$ cat src/rtl/mem_arbiter_pkg.sv
// Shared encodings and bus payload type for the two-requester memory arbiter.
package mem_arbiter_pkg;

    localparam int unsigned ADDR_W = 17;
    localparam int unsigned DATA_W = 32;
    localparam int unsigned BE_W   = 4;
    localparam int unsigned CNT_W  = 4;

    localparam int unsigned POLICY_FIXED = 0;
    localparam int unsigned POLICY_RR    = 1;

    typedef enum logic {
        SRC_CPU = 1'b0,
        SRC_DMA = 1'b1
    } src_e;

    typedef struct packed {
        logic [ADDR_W-1:0] addr;
        logic [DATA_W-1:0] wdata;
        logic [BE_W-1:0]   wr_en;
    } mem_cmd_t;

endpackage

$ cat src/rtl/mem_arbiter.sv
// Single-port memory arbiter between CPU and DMA: one registered command per
// cycle, fixed-priority with starvation override or round-robin tie-break.
module mem_arbiter
    import mem_arbiter_pkg::*;
#(
    parameter int unsigned POLICY       = 0,
    parameter int unsigned STARVE_LIMIT = 4
) (
    input  logic              clock,
    input  logic              reset,
    input  logic              cpu_req,
    input  logic [ADDR_W-1:0] cpu_addr,
    input  logic [DATA_W-1:0] cpu_wdata,
    input  logic [BE_W-1:0]   cpu_wr_en,
    output logic              cpu_gnt,
    output logic              cpu_rvalid,
    output logic [DATA_W-1:0] cpu_rdata,
    input  logic              dma_req,
    input  logic [ADDR_W-1:0] dma_addr,
    input  logic [DATA_W-1:0] dma_wdata,
    input  logic [BE_W-1:0]   dma_wr_en,
    output logic              dma_gnt,
    output logic              dma_rvalid,
    output logic [DATA_W-1:0] dma_rdata,
    output logic [ADDR_W-1:0] memory_address,
    output logic [DATA_W-1:0] memory_data_out,
    output logic [BE_W-1:0]   wr_enables,
    input  logic [DATA_W-1:0] memory_data_in
);

    localparam logic [CNT_W-1:0] LIMIT = CNT_W'(STARVE_LIMIT);

    logic              cpu_gnt_q, dma_gnt_q;
    logic              cpu_rvalid_q, dma_rvalid_q;
    logic [DATA_W-1:0] cpu_rdata_q, dma_rdata_q;
    logic [ADDR_W-1:0] mem_addr_q;
    logic [DATA_W-1:0] mem_wdata_q;
    logic [BE_W-1:0]   wr_en_q;
    logic [CNT_W-1:0]  starve_q, starve_d;
    src_e              last_q;

    logic     cpu_elig_c, dma_elig_c, grant_c, rd_cycle_c;
    src_e     winner_c;
    mem_cmd_t cmd_c;

    // A requester is blacked out in the cycle its grant is showing.
    always_comb begin
        cpu_elig_c = cpu_req & ~cpu_gnt_q;
        dma_elig_c = dma_req & ~dma_gnt_q;
        grant_c    = cpu_elig_c | dma_elig_c;
        winner_c   = SRC_CPU;
        starve_d   = starve_q;

        if (cpu_elig_c && dma_elig_c) begin
            if (POLICY == POLICY_RR) begin
                winner_c = (last_q == SRC_DMA) ? SRC_CPU : SRC_DMA;
            end else begin
                winner_c = (starve_q == LIMIT) ? SRC_DMA : SRC_CPU;
            end
        end else if (dma_elig_c) begin
            winner_c = SRC_DMA;
        end

        if (POLICY == POLICY_FIXED) begin
            if (grant_c && winner_c == SRC_DMA) begin
                starve_d = '0;
            end else if (dma_elig_c && starve_q != LIMIT) begin
                starve_d = starve_q + CNT_W'(1);
            end
        end else begin
            starve_d = '0;
        end

        if (winner_c == SRC_DMA) begin
            cmd_c = '{addr: dma_addr, wdata: dma_wdata, wr_en: dma_wr_en};
        end else begin
            cmd_c = '{addr: cpu_addr, wdata: cpu_wdata, wr_en: cpu_wr_en};
        end

        rd_cycle_c = (wr_en_q == BE_W'(0));
    end

    always_ff @(posedge clock) begin
        if (reset) begin
            cpu_gnt_q    <= 1'b0;
            dma_gnt_q    <= 1'b0;
            cpu_rvalid_q <= 1'b0;
            dma_rvalid_q <= 1'b0;
            cpu_rdata_q  <= '0;
            dma_rdata_q  <= '0;
            mem_addr_q   <= '0;
            mem_wdata_q  <= '0;
            wr_en_q      <= '0;
            starve_q     <= '0;
            last_q       <= SRC_DMA;
        end else begin
            cpu_gnt_q <= grant_c && (winner_c == SRC_CPU);
            dma_gnt_q <= grant_c && (winner_c == SRC_DMA);
            starve_q  <= starve_d;
            if (grant_c) begin
                mem_addr_q  <= cmd_c.addr;
                mem_wdata_q <= cmd_c.wdata;
                wr_en_q     <= cmd_c.wr_en;
                last_q      <= winner_c;
            end else begin
                wr_en_q <= '0;
            end
            // Read data is sampled at the end of the grant cycle.
            cpu_rvalid_q <= cpu_gnt_q && rd_cycle_c;
            dma_rvalid_q <= dma_gnt_q && rd_cycle_c;
            if (cpu_gnt_q && rd_cycle_c) begin
                cpu_rdata_q <= memory_data_in;
            end
            if (dma_gnt_q && rd_cycle_c) begin
                dma_rdata_q <= memory_data_in;
            end
        end
    end

    assign cpu_gnt         = cpu_gnt_q;
    assign dma_gnt         = dma_gnt_q;
    assign cpu_rvalid      = cpu_rvalid_q;
    assign dma_rvalid      = dma_rvalid_q;
    assign cpu_rdata       = cpu_rdata_q;
    assign dma_rdata       = dma_rdata_q;
    assign memory_address  = mem_addr_q;
    assign memory_data_out = mem_wdata_q;
    assign wr_enables      = wr_en_q;

endmodule
$ cat config.mk
export PLATFORM = ihp-sg13g2
export DESIGN_NAME = mem_arbiter
export DESIGN_NICKNAME = d
export VERILOG_FILES = /design/src/rtl/mem_arbiter_pkg.sv /design/src/rtl/mem_arbiter.sv
export SDC_FILE = /design/constraint.sdc
export NUM_CORES = 1
export LEC_CHECK = 0
export ABC_AREA = 1
export BUFFER_PORTS_ARGS = -buffer_cell sg13g2_buf_2
export CORE_MARGIN = 18
export CORE_UTILIZATION = 55
export CTS_CLUSTER_DIAMETER = 80
export DETAILED_ROUTE_END_ITERATION = 10
export HOLD_SLACK_MARGIN = 0.15
export PLACE_DENSITY = 0.89
export SLEW_MARGIN = 15
export SYNTH_ARGS = -nofsm -noshare
export SYNTH_HDL_FRONTEND = slang
export SYNTH_SLANG_ARGS = --single-unit
$ cat constraint.sdc
create_clock -name clock -period 2.8 [get_ports clock]
set_clock_uncertainty 0.05 [all_clocks]
set_input_delay 0.14 -clock clock [delete_from_list [all_inputs] [get_ports clock]]
set_output_delay 0.14 -clock clock [all_outputs]
set_load 0.005 [all_outputs]
$ cat ihp-sg13g2_excerpts/config.mk
# Excerpt of ihp-sg13g2/config.mk
# The design's config.mk overrides what is set with ?=.
export DONT_USE_CELLS += \
sg13g2_lgcp_1 \
sg13g2_sighold \
sg13g2_slgcp_1 \
sg13g2_dfrbp_2
export CORE_MARGIN ?= 17.5
export PLACE_DENSITY ?= 0.65
export MIN_ROUTING_LAYER    ?= Metal2
export MAX_ROUTING_LAYER    ?= Metal5
$ cat ihp-sg13g2_excerpts/tech.lef
# Excerpt of ihp-sg13g2/lef/sg13g2_tech.lef
LAYER Metal2
  TYPE ROUTING ;
  DIRECTION VERTICAL ;
  PITCH 0.48 ;
  WIDTH 0.20 ;
END Metal2
LAYER Metal3
  TYPE ROUTING ;
  DIRECTION HORIZONTAL ;
  PITCH 0.42 ;
  WIDTH 0.20 ;
END Metal3
LAYER Metal4
  TYPE ROUTING ;
  DIRECTION VERTICAL ;
  PITCH 0.48 ;
  WIDTH 0.20 ;
END Metal4
LAYER Metal5
  TYPE ROUTING ;
  DIRECTION HORIZONTAL ;
  PITCH 0.42 ;
  WIDTH 0.20 ;
END Metal5
# Excerpt of ihp-sg13g2/lef/sg13g2_stdcell.lef
SITE CoreSite
  CLASS CORE ;
  SIZE 0.48 BY 3.78 ;
END CoreSite
$ cat ihp-sg13g2_excerpts/setRC.tcl
# Excerpt of ihp-sg13g2/setRC.tcl
# Resistance in kohm and capacitance in pF, per um of wire. Final timing uses extracted values instead.
set_layer_rc -layer Metal2 -resistance 2.53519E-03 -capacitance 1.69121E-04
set_layer_rc -layer Metal3 -resistance 1.54329E-03 -capacitance 1.82832E-04
set_layer_rc -layer Metal4 -resistance 6.31424E-04 -capacitance 1.66454E-04
set_layer_rc -layer Metal5 -resistance 6.84051E-04 -capacitance 8.57431E-05
set_wire_rc -signal -resistance 2.07259E-03 -capacitance 1.73072E-04
set_wire_rc -clock -resistance 2.48603E-03 -capacitance 1.44812E-04
$ cat ihp-sg13g2_excerpts/cells.lib
/* Excerpt of the cell library that the flow read, with its values unchanged. Cells: for some kinds
   of gate, the type with the most instances after synthesis of the first run. It also covers part
   of the worst setup path after layout of the first run. Some of that path's arcs have their delay
   table, in full. The other tables are samples, cut to their first index points. Everything else is
   left out. */
/* ihp-sg13g2/lib/sg13g2_stdcell_typ_1p20V_25C.lib */
library (sg13g2_stdcell_typ_1p20V_25C) {
  delay_model : table_lookup;
  capacitive_load_unit (1,pf);
  leakage_power_unit : "1pW";
  time_unit : "1ns";
  voltage_unit : "1V";
  nom_temperature : 25;
  nom_voltage : 1.2;
  operating_conditions (sg13g2_stdcell_typ_1p20V_25C) {
    process : 1;
    temperature : 25;
    voltage : 1.2;
  }
  power_lut_template (POWER_7x7ds1) {
    variable_1 : input_transition_time;
    variable_2 : total_output_net_capacitance;
  }
  lu_table_template (TIMING_DELAY_7x7ds1) {
    variable_1 : input_net_transition;
    variable_2 : total_output_net_capacitance;
  }
  power_lut_template (passive_POWER_7x1ds1) {
    variable_1 : input_transition_time;
  }
  cell (sg13g2_a21oi_1) {
    area : 9.072;
    cell_leakage_power : 114.477;
    pin (Y) {
      direction : "output";
      function : "!((A1*A2)+B1)";
    }
    pin (A1) {
      direction : "input";
      capacitance : 0.00301392;
    }
    pin (A2) {
      direction : "input";
      capacitance : 0.00304949;
    }
    pin (B1) {
      direction : "input";
      capacitance : 0.00287829;
    }
  }
  cell (sg13g2_buf_1) {
    area : 7.2576;
    pin (X) {
      direction : "output";
      function : "A";
      timing () {
        related_pin : "A";
        timing_sense : positive_unate;
        timing_type : combinational;
        cell_rise (TIMING_DELAY_7x7ds1) {
          index_1 ("0.0186, 0.0966, 0.174, 0.3294, 0.6408, 1.263, 2.5074");
          index_2 ("0.001, 0.0234, 0.039, 0.0648, 0.108, 0.18, 0.3");
          values ( \
            "0.0497009, 0.115315, 0.158891, 0.230819, 0.350969, 0.551218, 0.884669", \
            "0.0829743, 0.149228, 0.192875, 0.26469, 0.385024, 0.585176, 0.91895", \
            "0.103788, 0.170779, 0.214343, 0.286279, 0.406452, 0.606907, 0.940268", \
            "0.132908, 0.202704, 0.246186, 0.317797, 0.437829, 0.63809, 0.971759", \
            "0.172056, 0.249008, 0.292117, 0.363637, 0.483223, 0.683356, 1.01661", \
            "0.224761, 0.315172, 0.358203, 0.429152, 0.5489, 0.747993, 1.08054", \
            "0.295565, 0.406667, 0.45348, 0.525325, 0.64542, 0.845755, 1.1786" \
          );
        }
      }
    }
    pin (A) {
      direction : "input";
      capacitance : 0.00226339;
    }
  }
  cell (sg13g2_dfrbpq_1) {
    area : 48.9888;
    cell_leakage_power : 510.516;
    pin (Q) {
      direction : "output";
      function : "IQ";
    }
    pin (CLK) {
      direction : "input";
      capacitance : 0.00276968;
      internal_power () {
        rise_power (passive_POWER_7x1ds1) {
          index_1 ("0.0186, 0.0966, 0.174");
          values ( \
            "0.0110468, 0.0106605, 0.0106869" \
          );
        }
      }
    }
    pin (D) {
      direction : "input";
      capacitance : 0.00141962;
    }
    pin (RESET_B) {
      direction : "input";
      capacitance : 0.00508666;
    }
    ff (IQ,IQN) {
      clear : "RESET_B'";
      clocked_on : "CLK";
      next_state : "D";
    }
  }
  cell (sg13g2_inv_1) {
    area : 5.4432;
    cell_leakage_power : 63.0032;
    pin (Y) {
      direction : "output";
      function : "!(A)";
    }
    pin (A) {
      direction : "input";
      capacitance : 0.00286745;
    }
  }
  cell (sg13g2_nand2_1) {
    area : 7.2576;
    cell_leakage_power : 81.2456;
    pin (Y) {
      direction : "output";
      function : "!(A*B)";
      internal_power () {
        related_pin : "B";
        rise_power (POWER_7x7ds1) {
          index_1 ("0.0186, 0.0966");
          index_2 ("0.001, 0.0234, 0.039");
          values ( \
            "0.00191815, 0.00206323, 0.00203896", \
            "0.00176814, 0.00192937, 0.00193448" \
          );
        }
      }
    }
    pin (A) {
      direction : "input";
      capacitance : 0.00288593;
    }
    pin (B) {
      direction : "input";
      capacitance : 0.00297812;
    }
  }
  cell (sg13g2_nand3_1) {
    area : 9.072;
    pin (Y) {
      direction : "output";
      function : "!(A*B*C)";
      timing () {
        related_pin : "B";
        timing_sense : negative_unate;
        timing_type : combinational;
        cell_rise (TIMING_DELAY_7x7ds1) {
          index_1 ("0.0186, 0.0966, 0.174, 0.3294, 0.6408, 1.263, 2.5074");
          index_2 ("0.001, 0.0234, 0.039, 0.0648, 0.108, 0.18, 0.3");
          values ( \
            "0.0295372, 0.0930953, 0.136422, 0.208544, 0.327595, 0.527243, 0.85908", \
            "0.057047, 0.136423, 0.18092, 0.252667, 0.372284, 0.571684, 0.903882", \
            "0.0721303, 0.171405, 0.220565, 0.294749, 0.414805, 0.614123, 0.946171", \
            "0.0919035, 0.226326, 0.287454, 0.373062, 0.500542, 0.702267, 1.03455", \
            "0.116275, 0.306293, 0.388494, 0.499949, 0.652717, 0.873069, 1.21365", \
            "0.142293, 0.409546, 0.527117, 0.676919, 0.880621, 1.15463, 1.53984", \
            "0.164137, 0.535143, 0.703779, 0.922972, 1.20536, 1.57533, 2.06682" \
          );
        }
      }
    }
    pin (A) {
      direction : "input";
      capacitance : 0.00287977;
    }
    pin (B) {
      direction : "input";
      capacitance : 0.00300949;
    }
    pin (C) {
      direction : "input";
      capacitance : 0.00297917;
    }
  }
}
=== Word-level counts from Yosys, hierarchy flattened ===
Cells that the tools add are included.

* Register bits after elaboration: 125
* Latch bits: 0
* Memory bits (writable): 0
* ROM bits: 0
* Output and inout bits: 121
* Word-level logic and storage cells: 33
* Memories: 0

* Add/subtract/negate cells: 1
* Multiply operators: 0
* Div/mod/pow operators: 0
* Order comparisons: 0
* Eq/ne operators: 2
* Shift-type cells: 0
* Mux-type cells: 4
* Bitwise operators: 7
* Reductions and logical operators: 9

{| class="wikitable"
|+ Operators with widths
! cell !! number
|-
| 2-to-1 mux 53 bit || 1
|-
| logical AND 1 bit || 6
|-
| adder 4 x 1 -> 4 bit, second input constant || 1
|-
| == test 4 x 3 -> 1 bit, second input constant || 1
|-
| logical NOT 4 bit || 1
|-
| != test 4 x 3 -> 1 bit, second input constant || 1
|-
| NOT 1 bit || 4
|-
| OR reduction 2 bit || 2
|-
| 2-to-1 mux 1 bit || 3
|-
| bitwise AND 1 bit || 2
|-
| OR 1 bit || 1
|}

=== Depth between registers and ports, before layout ===
Gate-level depths: netlist of the first run.

* Word-level depth: 6
* Mapped depth: 10
* Gate-level depth less buffers: 8

=== Worst setup path after synthesis of the first run ===
OpenSTA, ideal clock, no wires.

* Kind: reg-to-reg
* From: reg starve_q[2]
* To: reg mem_addr_q[0] (netlist: memory_address[0])
* Data arrival time: 0.745 ns
* Required time: 2.633 ns
* Setup slack: 1.888 ns
* Stages on the path, launching flop included: 11
* Path buffers: 2
* Period minus slack after synthesis: 0.912 ns
* Path through: dfrbpq_1 -> inv_2 -> nor2_2 -> nand2_2 -> nand2_2 -> nand2_2 -> buf_8 -> buf_16 -> nand2_2 -> nand3_1 -> nand2_1

* Longest elaborated chain between the ends: 4

{| class="wikitable"
|+ Ends and longest elaborated chain
! what !! line !! RTL
|-
| start: declaration || mem_arbiter.sv:39 || <nowiki>logic [CNT_W-1:0] starve_q, starve_d;</nowiki>
|-
| start signal: assignment || mem_arbiter.sv:99 || <nowiki>starve_q <= starve_d;</nowiki>
|-
| == test 4 x 3 -> 1 bit || mem_arbiter.sv:58 || <nowiki>winner_c = (starve_q == LIMIT) ? SRC_DMA : SRC_CPU;</nowiki>
|-
| 2-to-1 mux 1 bit || mem_arbiter.sv:58 ||
|-
| 2-to-1 mux 1 bit || mem_arbiter.sv:54 || <nowiki>if (cpu_elig_c && dma_elig_c) begin</nowiki>
|-
| 2-to-1 mux 53 bit || mem_arbiter.sv:74 || <nowiki>if (winner_c == SRC_DMA) begin</nowiki>
|-
| end signal: assignment || mem_arbiter.sv:101 || <nowiki>mem_addr_q <= cmd_c.addr;</nowiki>
|-
| end: declaration || mem_arbiter.sv:36 || <nowiki>logic [ADDR_W-1:0] mem_addr_q;</nowiki>
|}

Every way passes these cells.
A chain may end at the register's enable or synchronous reset.

=== Worst setup path after layout of the first run ===
* From: reg dma_gnt_q (netlist: dma_gnt)
* To: reg mem_wdata_q[23] (netlist: memory_data_out[23])

* Longest elaborated chain between the ends: 5

{| class="wikitable"
|+ Ends and longest elaborated chain
! what !! line !! RTL
|-
| start: declaration || mem_arbiter.sv:33 || <nowiki>logic cpu_gnt_q, dma_gnt_q;</nowiki>
|-
| start signal: assignment || mem_arbiter.sv:98 || <nowiki>dma_gnt_q <= grant_c && (winner_c == SRC_DMA);</nowiki>
|-
| NOT 1 bit (*) || mem_arbiter.sv:49 || <nowiki>dma_elig_c = dma_req & ~dma_gnt_q;</nowiki>
|-
| bitwise AND 1 bit (*) || mem_arbiter.sv:49 ||
|-
| 2-to-1 mux 1 bit / logical AND 1 bit (equally long branches) || mem_arbiter.sv:60, mem_arbiter.sv:54 ||
|-
| 2-to-1 mux 1 bit || mem_arbiter.sv:54 ||
|-
| 2-to-1 mux 53 bit || mem_arbiter.sv:74 ||
|-
| end signal: assignment || mem_arbiter.sv:102 || <nowiki>mem_wdata_q <= cmd_c.wdata;</nowiki>
|-
| end: declaration || mem_arbiter.sv:37 || <nowiki>logic [DATA_W-1:0] mem_wdata_q;</nowiki>
|}

Every way passes the cells marked *; elsewhere a longest branch is shown, timed or not.

=== The excerpt's cells in the synthesized netlist of the first run ===
{| class="wikitable"
|+ Cells by type
! library cell !! number !! area of all instances (um^2)
|-
| inv_1 || 132 || 718.5
|-
| dfrbpq_1 || 125 || 6123.6
|-
| nand2_1 || 108 || 783.8
|-
| nand3_1 || 98 || 889.1
|-
| a21oi_1 || 65 || 589.7
|-
| buf_1 || 9 || 65.3
|-
| types not in the excerpt (16) || 193 || 2206.3
|-
| total || 730 || 11376.3
|}

=== Cell delays on the worst setup path of the routed design of the first run ===
Extracted parasitics: loads include the wires, and delays are computed at the effective capacitance, not at the whole load.

* Kind: reg-to-reg
* Launch clock arrival: 0.3646 ns

{| class="wikitable"
|+ Arc by arc
! library cell !! timing arc !! edge in and out !! input wire delay (ns) !! slew at the input (ns) !! fanout !! load capacitance (pF) !! cell delay (ns) !! arrival at the output (ns)
|-
| dfrbpq_1 || CLK -> Q || rise -> fall || 0.0000 || 0.0255 || 2 || 0.0141 || 0.1895 || 0.5542
|-
| inv_2 || A -> Y || fall -> rise || 0.0003 || 0.0514 || 3 || 0.0255 || 0.0657 || 0.6201
|-
| nand2_2 || A -> Y || rise -> fall || 0.0006 || 0.0628 || 4 || 0.0333 || 0.1182 || 0.7389
|-
| inv_4 || A -> Y || fall -> rise || 0.0011 || 0.1136 || 2 || 0.0084 || 0.0406 || 0.7806
|-
| buf_1 || A -> X || rise -> rise || 0.0000 || 0.0322 || 8 || 0.0458 || 0.1834 || 0.9640
|-
| buf_1 || A -> X || rise -> rise || 0.0009 || 0.1913 || 8 || 0.0425 || 0.2268 || 1.1917
|-
| buf_1 || A -> X || rise -> rise || 0.0013 || 0.1786 || 8 || 0.0404 || 0.2188 || 1.4118
|-
| buf_1 || A -> X || rise -> rise || 0.0008 || 0.1702 || 6 || 0.0284 || 0.1835 || 1.5961
|-
| buf_1 || A -> X || rise -> rise || 0.0005 || 0.1224 || 8 || 0.0425 || 0.2093 || 1.8059
|-
| nand3_1 || C -> Y || rise -> fall || 0.0007 || 0.1781 || 1 || 0.0062 || 0.1356 || 1.9422
|-
| nand3_1 || B -> Y || fall -> rise || 0.0001 || 0.0946 || 1 || 0.0072 || 0.0781 || 2.0204
|-
| dlygate4sd3_1 || A -> X || rise -> rise || 0.0001 || 0.0718 || 1 || 0.0082 || 0.3977 || 2.4182
|-
| nand2_1 || A -> Y || rise -> fall || 0.0001 || 0.0529 || 1 || 0.0076 || 0.0701 || 2.4885
|}

* Data arrival time: 2.4885 ns
* Required time: 2.9874 ns
* Setup slack: 0.4989 ns

==> impl_metrics.sql, run 1 <==
INSERT INTO impl_metrics (metric_group, metric, value, unit) VALUES
('outcome', 'status', 'finished, violations left', ''),
('outcome', 'violations_in_the_final_reports', 'fanout limit', ''),
('pwr', 'p_per_area', '318', 'nW/um^2'),
('critical_path', 'cp_slowest_cell', 'dlygate4sd3_1', ''),
('cells_and_area', 'stdcell_area', '18200', 'sq um'),
('critical_path', 'critPathTopFamily', 'buffers and inverters', ''),
('placed_design', 'detailedPlacementHpwl', '22600', 'um'),
('drt', 'avgRoutedWirePerCell', '32.1', 'um'),
('clock_network', 'cts_buffer_depth', '3', ''),
('clock_network', 'clk_latency', '370', 'ps'),
('sta', 'finalWorstPathRequiredPeriod', '2300', 'ps'),
('yosys', 'yosysWarnings', '1', ''),
('critical_path', 'setup.worst_path.end_class', 'flop', ''),
('sta', 'timing.final.crit_share', '0.822', ''),
('critical_path', 'start_kind', 'flop', ''),
('yosys', 'synth.ff_latch_count', '125', ''),
('drt', 'vias_per_cell', '6.08', ''),
('yosys', 'synth_seq_area_share', '0.538', ''),
('cells_and_area', 'layout.nets', '1471', ''),
('clock_network', 'clock_tree.htree_level_count', '5', ''),
('global_route', 'grt_max_degree', '17', ''),
('cells_and_area', 'layout.area.seq', '6120', 'sq um'),
('yosys', 'syn-instance-count', '730', ''),
('global_route', 'grt_antenna_before_repair', '0', ''),
('sta', 'setup_viol', '0', ''),
('cells_and_area', 'mostFrequentLayoutCells', 'buf_2 (263), dlygate4sd3_1 (141), inv_1 (135)', ''),
('clock_network', 'tritoncts.num_buffers', '49', ''),
('sta', 'setup_repair_after_global_routing_missed_its_margin', 'no', ''),
('critical_path', 'worstPathArrival', '2490', 'ps'),
('floorplan', 'std_cell_rows', '37', ''),
('floorplan', 'ios', '263', ''),
('clock_network', 'cts-resized-gates', '0', ''),
('placed_design', 'gp_routability_congestion', '0.609', ''),
('cells_and_area', 'multi_input_comb_area', '3690', 'sq um'),
('clock_network', 'clk_pin_slew_worst_paths', '30', 'ps'),
('sta', 'max_fanout_violation_count', '1', ''),
('cells_and_area', 'area_delta_synth_final', '59.9', '%'),
('pwr', 'irDropWorstVdd', '9.17', 'mV'),
('drt', 'detailedRoute.firstPassIterationCount', '5', ''),
('pwr', 'cellLeakagePower', '332', 'nW'),
('floorplan', 'initial_core_util', '0.567', ''),
('critical_path', 'worstPathRequired', '2990', 'ps'),
('global_route', 'first_global_vias', '7524', ''),
('global_route', 'grt_usage', '0.176', ''),
('floorplan', 'n_tap_cell', '0', ''),
('clock_network', 'cts_sinks', '125', ''),
('cells_and_area', 'drive_gt1_frac', '0.280', ''),
('critical_path', 'setup.reg_to_reg.worst_slack', '500', 'ps'),
('critical_path', 'critical_path.cell_chain', 'inv_2 > nand2_2 > inv_4 > buf_1 > buf_1 > buf_1 > buf_1 > buf_1 > nand3_1 > nand3_1 > dlygate4sd3_1 > nand2_1', ''),
('yosys', 'yosys.cell_types.count', '22', ''),
('placed_design', 'placed_cell_area', '14400', 'sq um'),
('drt', 'routed-via-count', '8080', ''),
('flow_run', 'maxCapViolations', '0', ''),
('cells_and_area', 'n_antenna_cell', '0', ''),
('critical_path', 'critPathMaxStageDelay', '400', 'ps'),
('critical_path', 'critPathBufInv', '8', ''),
('drt', 'finalWirelength', '42700', 'um'),
('placed_design', 'buffer_ports.inserted', '262', ''),
('yosys', 'netlist_area', '11400', 'sq um'),
('critical_path', 'top_cell_by_count_worst_path', 'buf_1', ''),
('floorplan', 'die_width', '180', 'um'),
('critical_path', 'critPathMaxFanout', '8', ''),
('drt', 'detail_route.drc_violations', '0', ''),
('floorplan', 'dieArea', '32300', 'sq um'),
('sta', 'max_freq', '435', 'MHz'),
('clock_network', 'clk_root_buffer_cell', 'buf_8', ''),
('critical_path', 'crit_type', 'flop to flop', ''),
('drt', 'antenna_left', '0', ''),
('yosys', 'avgSynthCellArea', '15.6', 'sq um'),
('sta', 'tightest_slew', '313', 'ps'),
('worst_hold_path', 'hp-class', 'flop to flop', ''),
('sta', 'worst_slew_margin_relative_to_its_limit', '0.875', ''),
('floorplan', 'design.core.area', '20100', 'sq um'),
('global_route', 'grt_overflow_total', '0', ''),
('drt', 'drtIter0Drc', '870', ''),
('clock_network', 'cts_tree', 'built', ''),
('cells_and_area', 'layout_commonest_cell', 'buf_2', ''),
('global_route', 'grt_first_pass_wirelength', '61500', 'um'),
('sta', 'final_report_hold_violation_count', '0', ''),
('sta', 'fin_setup_tns', '0', 'ps'),
('sta', 'timing_max_transition_violations_final', '0', ''),
('floorplan', 'die_height', '180', 'um'),
('cells_and_area', 'fillCellCount', '474', '');
-- worst min-delay path: cells and delay by family (launching register included) --
kind          cells  cell delay (ps)
flops             1              180
simple gates      2               80
-- state kept, by name, summed over array words and instances (netlist names) --
name and cells:
cpu_rdata 32, dma_rdata 32, memory_data_out 32, memory_address 17
starve_q 4, wr_enables 4, cpu_gnt 1, cpu_rvalid 1
dma_gnt 1, dma_rvalid 1
-- worst paths after layout --
path / start / endpoint / depth (start not counted)
setup / recovery: dma_gnt / memory_data_out[23] / 12
hold / removal: memory_data_out[11] / memory_data_out[11] / 2
setup reg to reg: dma_gnt / memory_data_out[23] / 12
hold reg to reg: memory_data_out[11] / memory_data_out[11] / 2
-- stage by stage --
step                      worst slack (ps)  utilization  hold WS (ps)  total power, mW  cells
after CTS                              721        0.906           242             5.65   1330
after detailed placement              1120        0.716           235             3.11   1137
after floorplan                       1890            -           201             2.91    854
after global placement                1190        0.716           229             3.09   1137
after global routing                   375        0.906           255             5.91   1330
final                                  499        0.906           245             5.78   1330
-- synth_stat cells (all sizes together) --
cell / instances / area share
a21oi: 65 / 0.052
and2: 1 / 0.00080
buf: 49 / 0.070
dfrbpq: 125 / 0.54
inv: 137 / 0.067
nand2: 154 / 0.11
nand3: 98 / 0.078
nor2: 22 / 0.015
nor2b: 2 / 0.0019
nor3: 12 / 0.012
o21ai: 64 / 0.051
tiehi: 1 / 0.00064
-- timing repair --
item,CTS,global route
hold buffers,141,0
setup buffers,0,0
hold endpoints to repair,125,0
-- power breakdown --
group / switching [mW] / internal (mW)
Sequential: 0.0611 / 2.59
Combinational: 0.338 / 0.325
Clock: 0.769 / 1.70
-- cells by family after synthesis --
family | count (synthesis) | share of synthesized area
AOI/OAI and AO/OA | 129 | 0.103
buffers and inverters | 186 | 0.137
and+or+nand+nor | 289 | 0.221
other | 1 | 0.000638
DFF | 125 | 0.538
-- area by class of cell --
class | instances | share of cell area
multi-input cells | 418 | 0.203
inverters | 137 | 0.0417
clock inverters | 3 | 0.000898
flip-flops and latches | 125 | 0.337
repair buffers | 473 | 0.285
clock buffers | 49 | 0.0827
tie cells | 125 | 0.0499
-- layer usage --
| layer | part of all wire | vias to the layer above | routed length [um] | global-route usage |
|---|---|---|---|---|
| Metal1 | - | 3477 | - | - |
| Metal4 | 0.15 | 17 | 6310 | 0.0424 |
| Metal3 | 0.35 | 786 | 14800 | 0.208 |
| Metal5 | 0.0012 | - | 52 | 0 |
| Metal2 | 0.50 | 3800 | 21500 | 0.489 |
(Power assumes the default switching activity.)
==> run 2: changes to the inputs <==
--- a/config.mk
+++ b/config.mk
@@ -5,14 +5,14 @@
 export SDC_FILE = /design/constraint.sdc
 export NUM_CORES = 1
 export LEC_CHECK = 0
-export ABC_AREA = 1
+export ABC_AREA = 0
 export BUFFER_PORTS_ARGS = -buffer_cell sg13g2_buf_2
 export CORE_MARGIN = 18
-export CORE_UTILIZATION = 55
+export CORE_UTILIZATION = 47
 export CTS_CLUSTER_DIAMETER = 80
 export DETAILED_ROUTE_END_ITERATION = 10
 export HOLD_SLACK_MARGIN = 0.15
-export PLACE_DENSITY = 0.89
+export PLACE_DENSITY = 0.79
 export SLEW_MARGIN = 15
 export SYNTH_ARGS = -nofsm -noshare
 export SYNTH_HDL_FRONTEND = slang
==> constraint.sdc (replaced) <==
create_clock -name clock -period 2.1 [get_ports clock]
set_clock_uncertainty 0.05 [all_clocks]
set_input_delay 0.105 -clock clock [delete_from_list [all_inputs] [get_ports clock]]
set_output_delay 0.105 -clock clock [all_outputs]
set_load 0.005 [all_outputs]
==> impl_metrics.sql, run 2 <==
INSERT INTO impl_metrics (metric_group, metric, value, unit) VALUES
('sta', 'setup_repair_after_global_routing_missed_its_margin', 'no', ''),
('floorplan', 'initial_core_util', '0.479', ''),
('critical_path', 'crit_type', 'flop to flop', ''),
('yosys', 'synthDominantCellAreaShare', '0.499', ''),
('drt', 'finalWirelength', '35900', 'um'),
('critical_path', 'critical_path.cell_chain', 'nand2b_2 > nor2_1 > buf_2 > buf_1 > a21oi_1 > o21ai_1 > dlygate4sd3_1', ''),
('floorplan', 'dieArea', '39000', 'sq um'),
('yosys', 'ys_top_cells_by_area', 'dfrbpq_1 (50%), nand2_2 (11%), a21oi_2 (7.1%), inv_1 (4.6%), a22oi_1 (4.4%)', ''),
('sta', 'fin_setup_tns', '0', 'ps'),
('drt', 'avgRoutedWirePerCell', '27.0', 'um'),
('pwr', 'power.total', '7.45', 'mW'),
('clock_network', 'tritoncts.num_buffers', '49', ''),
('cells_and_area', 'layout.nets', '1469', ''),
('drt', 'detailedRoute.firstPassIterationCount', '5', ''),
('flow_run', 'maxCapViolations', '0', ''),
('cells_and_area', 'area_delta_synth_final', '55.0', '%'),
('yosys', 'avgSynthCellArea', '17.0', 'sq um'),
('yosys', 'most_frequent_cell_after_synthesis', 'dfrbpq_1', ''),
('drt', 'antenna_left', '0', ''),
('worst_hold_path', 'hp-class', 'flop to flop', ''),
('clock_network', 'clk_latency', '370', 'ps'),
('clock_network', 'clock_tree.htree_level_count', '5', ''),
('sta', 'max_freq', '540', 'MHz'),
('floorplan', 'n_tap_cell', '0', ''),
('global_route', 'first_global_vias', '7371', ''),
('clock_network', 'cts_buffer_depth', '3', ''),
('drt', 'detail_route.drc_violations', '0', ''),
('placed_design', 'placed_cell_area', '15200', 'sq um'),
('cells_and_area', 'drive_gt1_frac', '0.377', ''),
('sta', 'worst_slew_margin_relative_to_its_limit', '0.867', ''),
('yosys', 'synth_seq_area_share', '0.499', ''),
('floorplan', 'die_width', '198', 'um'),
('clock_network', 'cts-resized-gates', '0', ''),
('sta', 'max_fanout_violation_count', '1', ''),
('clock_network', 'cts_tree', 'built', ''),
('yosys', 'yosysWarnings', '1', ''),
('placed_design', 'buffer_ports.inserted', '262', ''),
('critical_path', 'cp_slowest_cell', 'dlygate4sd3_1', ''),
('floorplan', 'design.core.area', '25600', 'sq um'),
('critical_path', 'worstPathArrival', '2040', 'ps'),
('floorplan', 'std_cell_rows', '42', ''),
('cells_and_area', 'stdcell_area', '19000', 'sq um'),
('sta', 'final_report_hold_violation_count', '0', ''),
('critical_path', 'critPathMaxStageDelay', '390', 'ps'),
('floorplan', 'ios', '263', ''),
('pwr', 'p_per_area', '392', 'nW/um^2'),
('drt', 'drtIter0Drc', '582', ''),
('critical_path', 'start_kind', 'flop', ''),
('sta', 'timing.final.crit_share', '0.881', ''),
('drt', 'routed-via-count', '7341', ''),
('sta', 'timing_max_transition_violations_final', '0', ''),
('critical_path', 'worstReg2RegStart', 'cpu_gnt', ''),
('drt', 'vias_per_cell', '5.53', ''),
('yosys', 'syn-instance-count', '722', ''),
('placed_design', 'gp_routability_congestion', '0.584', ''),
('clock_network', 'clk_root_buffer_cell', 'buf_8', ''),
('sta', 'finalHoldWorstSlack', '245', 'ps'),
('sta', 'tightest_slew', '334', 'ps'),
('clock_network', 'cts_sinks', '125', ''),
('yosys', 'netlist_area', '12300', 'sq um'),
('critical_path', 'worstSetupStartpoint', 'cpu_gnt', ''),
('global_route', 'grt_max_degree', '17', ''),
('yosys', 'synthTopCellsByCount', 'dfrbpq_1 (125), nand2_2 (121), inv_1 (104)', ''),
('pwr', 'irDropWorstVdd', '6.45', 'mV'),
('global_route', 'grt_overflow_total', '0', ''),
('yosys', 'synth.largest_area_cell', 'dfrbpq_1', ''),
('outcome', 'violations_in_the_final_reports', 'fanout limit', ''),
('critical_path', 'critPathMaxFanout', '8', ''),
('global_route', 'grt_antenna_before_repair', '0', ''),
('critical_path', 'setup.worst_path.end_class', 'flop', ''),
('yosys', 'yosys.cell_types.count', '27', ''),
('worst_hold_path', 'hold_start', 'dma_rdata[28]', ''),
('critical_path', 'worstPathRequired', '2290', 'ps'),
('cells_and_area', 'n_antenna_cell', '0', ''),
('clock_network', 'clk_pin_slew_worst_paths', '20', 'ps'),
('outcome', 'status', 'finished, violations left', ''),
('global_route', 'grt_first_pass_wirelength', '53900', 'um'),
('placed_design', 'detailedPlacementHpwl', '23600', 'um'),
('cells_and_area', 'mostFrequentLayoutCells', 'buf_2 (267), dlygate4sd3_1 (142), dfrbpq_1 (125), tiehi (125), nand2_2 (121)', ''),
('pwr', 'cellLeakagePower', '605', 'nW'),
('yosys', 'dominantRegCellSynth', 'dfrbpq_1', ''),
('global_route', 'grt_usage', '0.121', ''),
('yosys', 'synth.ff_latch_count', '125', ''),
('floorplan', 'die_height', '198', 'um'),
('sta', 'setup_viol', '0', ''),
('sta', 'finalWorstPathRequiredPeriod', '1850', 'ps'),
('cells_and_area', 'layout_commonest_cell', 'buf_2', '');
## run 2: layout make-up
class                      count  area [sq um]
clock buffer                  49          1500
clock inverter                 3          16.3
fill                        1001          6590
inverter                     104           566
multi-input combinational    434          4580
sequential                   125          6120
tie                          125           907
timing repair buffer         488          5310
## run 2: path summary, 6_finish.rpt
path | endpoint | slack (ps) | cells past startpoint
min reg2reg | dma_rdata[28] | 240 | 2
max | memory_address[14] | 250 | 7
min | dma_rdata[28] | 240 | 2
max reg2reg | memory_address[14] | 250 | 7
## run 2: worst max-delay path, delay by kind of cell, from the launching register on
| kind | cells | cell delay, ps |
|---|---|---|
| AOI/OAI and AO/OA | 2 | 210 |
| and+or+nand+nor | 2 | 450 |
| DFF | 1 | 210 |
| buffers and inverters | 3 | 810 |
## run 2: stage by stage
stage,util,cells,setup slack [ps]
after floorplan,-,846,1110
after global placement,0.593,1134,745
after detailed placement,0.593,1134,635
after CTS,0.742,1328,289
after global routing,0.742,1328,106
final,0.742,1328,249
## run 2: metal layers
layer / GRT usage / wire length, um / up-vias
Metal1: - / - / 3580
Metal2: 0.315 / 18300 / 3369
Metal3: 0.180 / 15100 / 388
Metal4: 0.00500 / 2470 / 4
Metal5: 0 / 13 / -
## run 2: what timing repair did
item                                   in CTS  in global routing
endpoints found under the hold margin     123                  0
hold buffers                              142                  0
setup buffers                               0                  0
## run 2: kinds of logic after synthesis
family          after synthesis  synth area share
compound gates              224             0.200
other cells                   1          0.000592
buf+inv                     162             0.127
flops                       125             0.499
simple gates                210             0.173
## run 2: where the power goes
part | switching, mW | internal [mW] | total (mW)
registers | 0.0629 | 3.40 | 3.47
logic | 0.374 | 0.428 | 0.803
clock network | 0.923 | 2.26 | 3.18
total | 1.36 | 6.09 | 7.45
==> run 3: changes to the inputs <==
--- a/config.mk
+++ b/config.mk
@@ -6,13 +6,14 @@
 export NUM_CORES = 1
 export LEC_CHECK = 0
 export ABC_AREA = 0
+export ABC_CLOCK_PERIOD_IN_PS = 2150
 export BUFFER_PORTS_ARGS = -buffer_cell sg13g2_buf_2
 export CORE_MARGIN = 18
-export CORE_UTILIZATION = 47
+export CORE_UTILIZATION = 55
 export CTS_CLUSTER_DIAMETER = 80
 export DETAILED_ROUTE_END_ITERATION = 10
 export HOLD_SLACK_MARGIN = 0.15
-export PLACE_DENSITY = 0.79
+export PLACE_DENSITY = 0.87
 export SLEW_MARGIN = 15
 export SYNTH_ARGS = -nofsm -noshare
 export SYNTH_HDL_FRONTEND = slang
==> constraint.sdc (replaced) <==
create_clock -name clock -period 2.15 [get_ports clock]
set_clock_uncertainty 0.05 [all_clocks]
set_input_delay 0.3225 -clock clock [delete_from_list [all_inputs] [get_ports clock]]
set_output_delay 0.3225 -clock clock [all_outputs]
set_load 0.005 [all_outputs]
==> impl_metrics.sql, run 3 (same netlist as run 2, synthesis figures left out) <==
INSERT INTO impl_metrics (metric_group, metric, value, unit) VALUES
('placed_design', 'gp_routability_congestion', '0.601', ''),
('sta', 'finalHoldWorstSlack', '186', 'ps'),
('global_route', 'first_global_vias', '7401', ''),
('outcome', 'violations_in_the_final_reports', 'fanout limit', ''),
('clock_network', 'cts-resized-gates', '0', ''),
('clock_network', 'tritoncts.num_buffers', '49', ''),
('clock_network', 'clk_latency', '380', 'ps'),
('pwr', 'p_per_area', '394', 'nW/um^2'),
('pwr', 'irDropWorstVdd', '7.27', 'mV'),
('global_route', 'grt_max_degree', '17', ''),
('pwr', 'power.switching_fraction', '0.184', ''),
('worst_hold_path', 'hp-class', 'input port to flop', ''),
('clock_network', 'cts_buffer_depth', '3', ''),
('pwr', 'power.share.combinational', '0.096', ''),
('clock_network', 'clk_root_buffer_cell', 'buf_8', ''),
('drt', 'routed-via-count', '7328', ''),
('worst_hold_path', 'hold-path-cell-count', '5', ''),
('critical_path', 'worstPathRequired', '2350', 'ps'),
('clock_network', 'clk_pin_slew_worst_paths', '20', 'ps'),
('floorplan', 'dieArea', '34300', 'sq um'),
('pwr', 'cell_internal_pwr', '5.86', 'mW'),
('drt', 'detailroute.wirelength.metal3', '15000', 'um'),
('drt', 'finalWirelength', '36300', 'um'),
('global_route', 'grt_antenna_before_repair', '0', ''),
('cells_and_area', 'layout.nets', '1420', ''),
('critical_path', 'start_kind', 'flop', ''),
('clock_network', 'cts.repair_timing.setup_buffer_count', '0', ''),
('cells_and_area', 'n_antenna_cell', '0', ''),
('pwr', 'power.sequential.fraction', '0.471', ''),
('drt', 'dr_wl_metal4', '3020', 'um'),
('cells_and_area', 'mostFrequentLayoutCells', 'buf_2 (267), dfrbpq_1 (125), tiehi (125)', ''),
('flow_run', 'maxCapViolations', '0', ''),
('cells_and_area', 'area_delta_synth_final', '48.9', '%'),
('critical_path', 'worstPathArrival', '1780', 'ps'),
('drt', 'routedLengthmetal2', '18200', 'um'),
('critical_path', 'worst-r2r-cell-count', '6', ''),
('sta', 'max_fanout_violation_count', '1', ''),
('drt', 'detail_route.drc_violations', '0', ''),
('sta', 'fin_setup_tns', '0', 'ps'),
('drt', 'antenna_left', '0', ''),
('clock_network', 'cts_sinks', '125', ''),
('sta', 'worst_slew_margin_relative_to_its_limit', '0.858', ''),
('global_route', 'grt_first_pass_wirelength', '54000', 'um'),
('pwr', 'power.net_switching', '1.33', 'mW'),
('sta', 'timing.final.crit_share', '0.733', ''),
('cells_and_area', 'drive_gt1_frac', '0.393', ''),
('sta', 'tightest_slew', '355', 'ps'),
('floorplan', 'design.core.area', '21900', 'sq um'),
('cells_and_area', 'fillCellCount', '723', ''),
('placed_design', 'place_worst_setup_slack', '517', 'ps'),
('drt', 'avgRoutedWirePerCell', '28.3', 'um'),
('sta', 'final_worst_setup_slack', '574', 'ps'),
('floorplan', 'ios', '263', ''),
('critical_path', 'crit_type', 'flop to flop', ''),
('critical_path', 'critPathMaxFanout', '7', ''),
('outcome', 'status', 'finished, violations left', ''),
('sta', 'setup_repair_after_global_routing_missed_its_margin', 'no', ''),
('sta', 'finalWorstPathRequiredPeriod', '1580', 'ps'),
('clock_network', 'cts_tree', 'built', ''),
('placed_design', 'buffer_ports.inserted', '262', ''),
('sta', 'max_freq', '635', 'MHz'),
('floorplan', 'die_width', '185', 'um'),
('floorplan', 'n_tap_cell', '0', ''),
('drt', 'detailedRoute.firstPassIterationCount', '5', ''),
('floorplan', 'std_cell_rows', '39', ''),
('critical_path', 'setup.worst_path.end_class', 'flop', ''),
('pwr', 'power.share.clock', '0.433', ''),
('cells_and_area', 'multi_input_comb_area', '4580', 'sq um'),
('global_route', 'grt_usage', '0.139', ''),
('floorplan', 'die_height', '185', 'um'),
('pwr', 'cellLeakagePower', '419', 'nW'),
('clock_network', 'clock_tree.htree_level_count', '5', ''),
('sta', 'setup_viol', '0', ''),
('drt', 'vias_per_cell', '5.73', ''),
('sta', 'timing_max_transition_violations_final', '0', ''),
('drt', 'drtIter0Drc', '658', ''),
('cells_and_area', 'layout.area.seq', '6120', 'sq um'),
('cells_and_area', 'layout_commonest_cell', 'buf_2', ''),
('global_route', 'grt_overflow_total', '0', ''),
('floorplan', 'initial_core_util', '0.559', ''),
('sta', 'final_report_hold_violation_count', '0', ''),
('placed_design', 'detailedPlacementHpwl', '23400', 'um');
==> run 3: power by group through the flow <==
stage | Sequential [mW] | Combinational (mW) | Clock (mW)
after global routing | 3.39 | 0.745 | 3.26
after CTS | 3.38 | 0.644 | 3.09
after detailed placement | 3.40 | 0.540 | 0
after floorplan | 3.39 | 0.311 | 0
final | 3.38 | 0.690 | 3.11
after global placement | 3.40 | 0.524 | 0
==> run 3: path summary, 6_finish.rpt <==
path,from,to,slack [ps]
worst min register to register,cpu_rdata[3],cpu_rdata[3],250
worst max-delay path,dma_gnt,wr_enables[3],570
worst max register to register,dma_gnt,wr_enables[3],570
worst min-delay path,dma_addr[3],memory_address[3],190
==> run 3: worst max-delay path: stages, from the launching register on <==
cell and delay [ps]:
dfrbpq_1 240, nand2b_1 240, buf_1 180, nor2_1 180, nand3_1 120, o21ai_1 60, dlygate4sd3_1 390
==> run 3: metal layers <==
layer	vias up	share of wire	global-route usage
Metal3	418	0.41	0.202
Metal2	3429	0.50	0.361
Metal1	3479	-	-
Metal4	2	0.083	0.0126
Metal5	-	0.00011	0
==> run 3: what timing repair did <==
item / CTS / global route
hold buffers: 89 / 7
endpoints found under the hold margin: 117 / 7
endpoints found under the setup margin: 0 / 0
==> run 3: per-stage QoR <==
step | cells | utilization | area (sq um) | power (mW)
floorplan | 846 | - | 13200 | 3.70
global placement | 1131 | 0.691 | 15200 | 3.92
detailed placement | 1131 | 0.691 | 15200 | 3.94
CTS | 1272 | 0.827 | 18100 | 7.12
global route | 1279 | 0.832 | 18300 | 7.39
finish | 1279 | 0.832 | 18300 | 7.19
==> run 3: final cells by class <==
type,instances,area share
clock inverters,3,0.000895
flip-flops and latches,125,0.335
inverters,104,0.0310
clock buffers,49,0.0824
repair buffers,439,0.250
tie cells,125,0.0497
multi-input cells,434,0.251
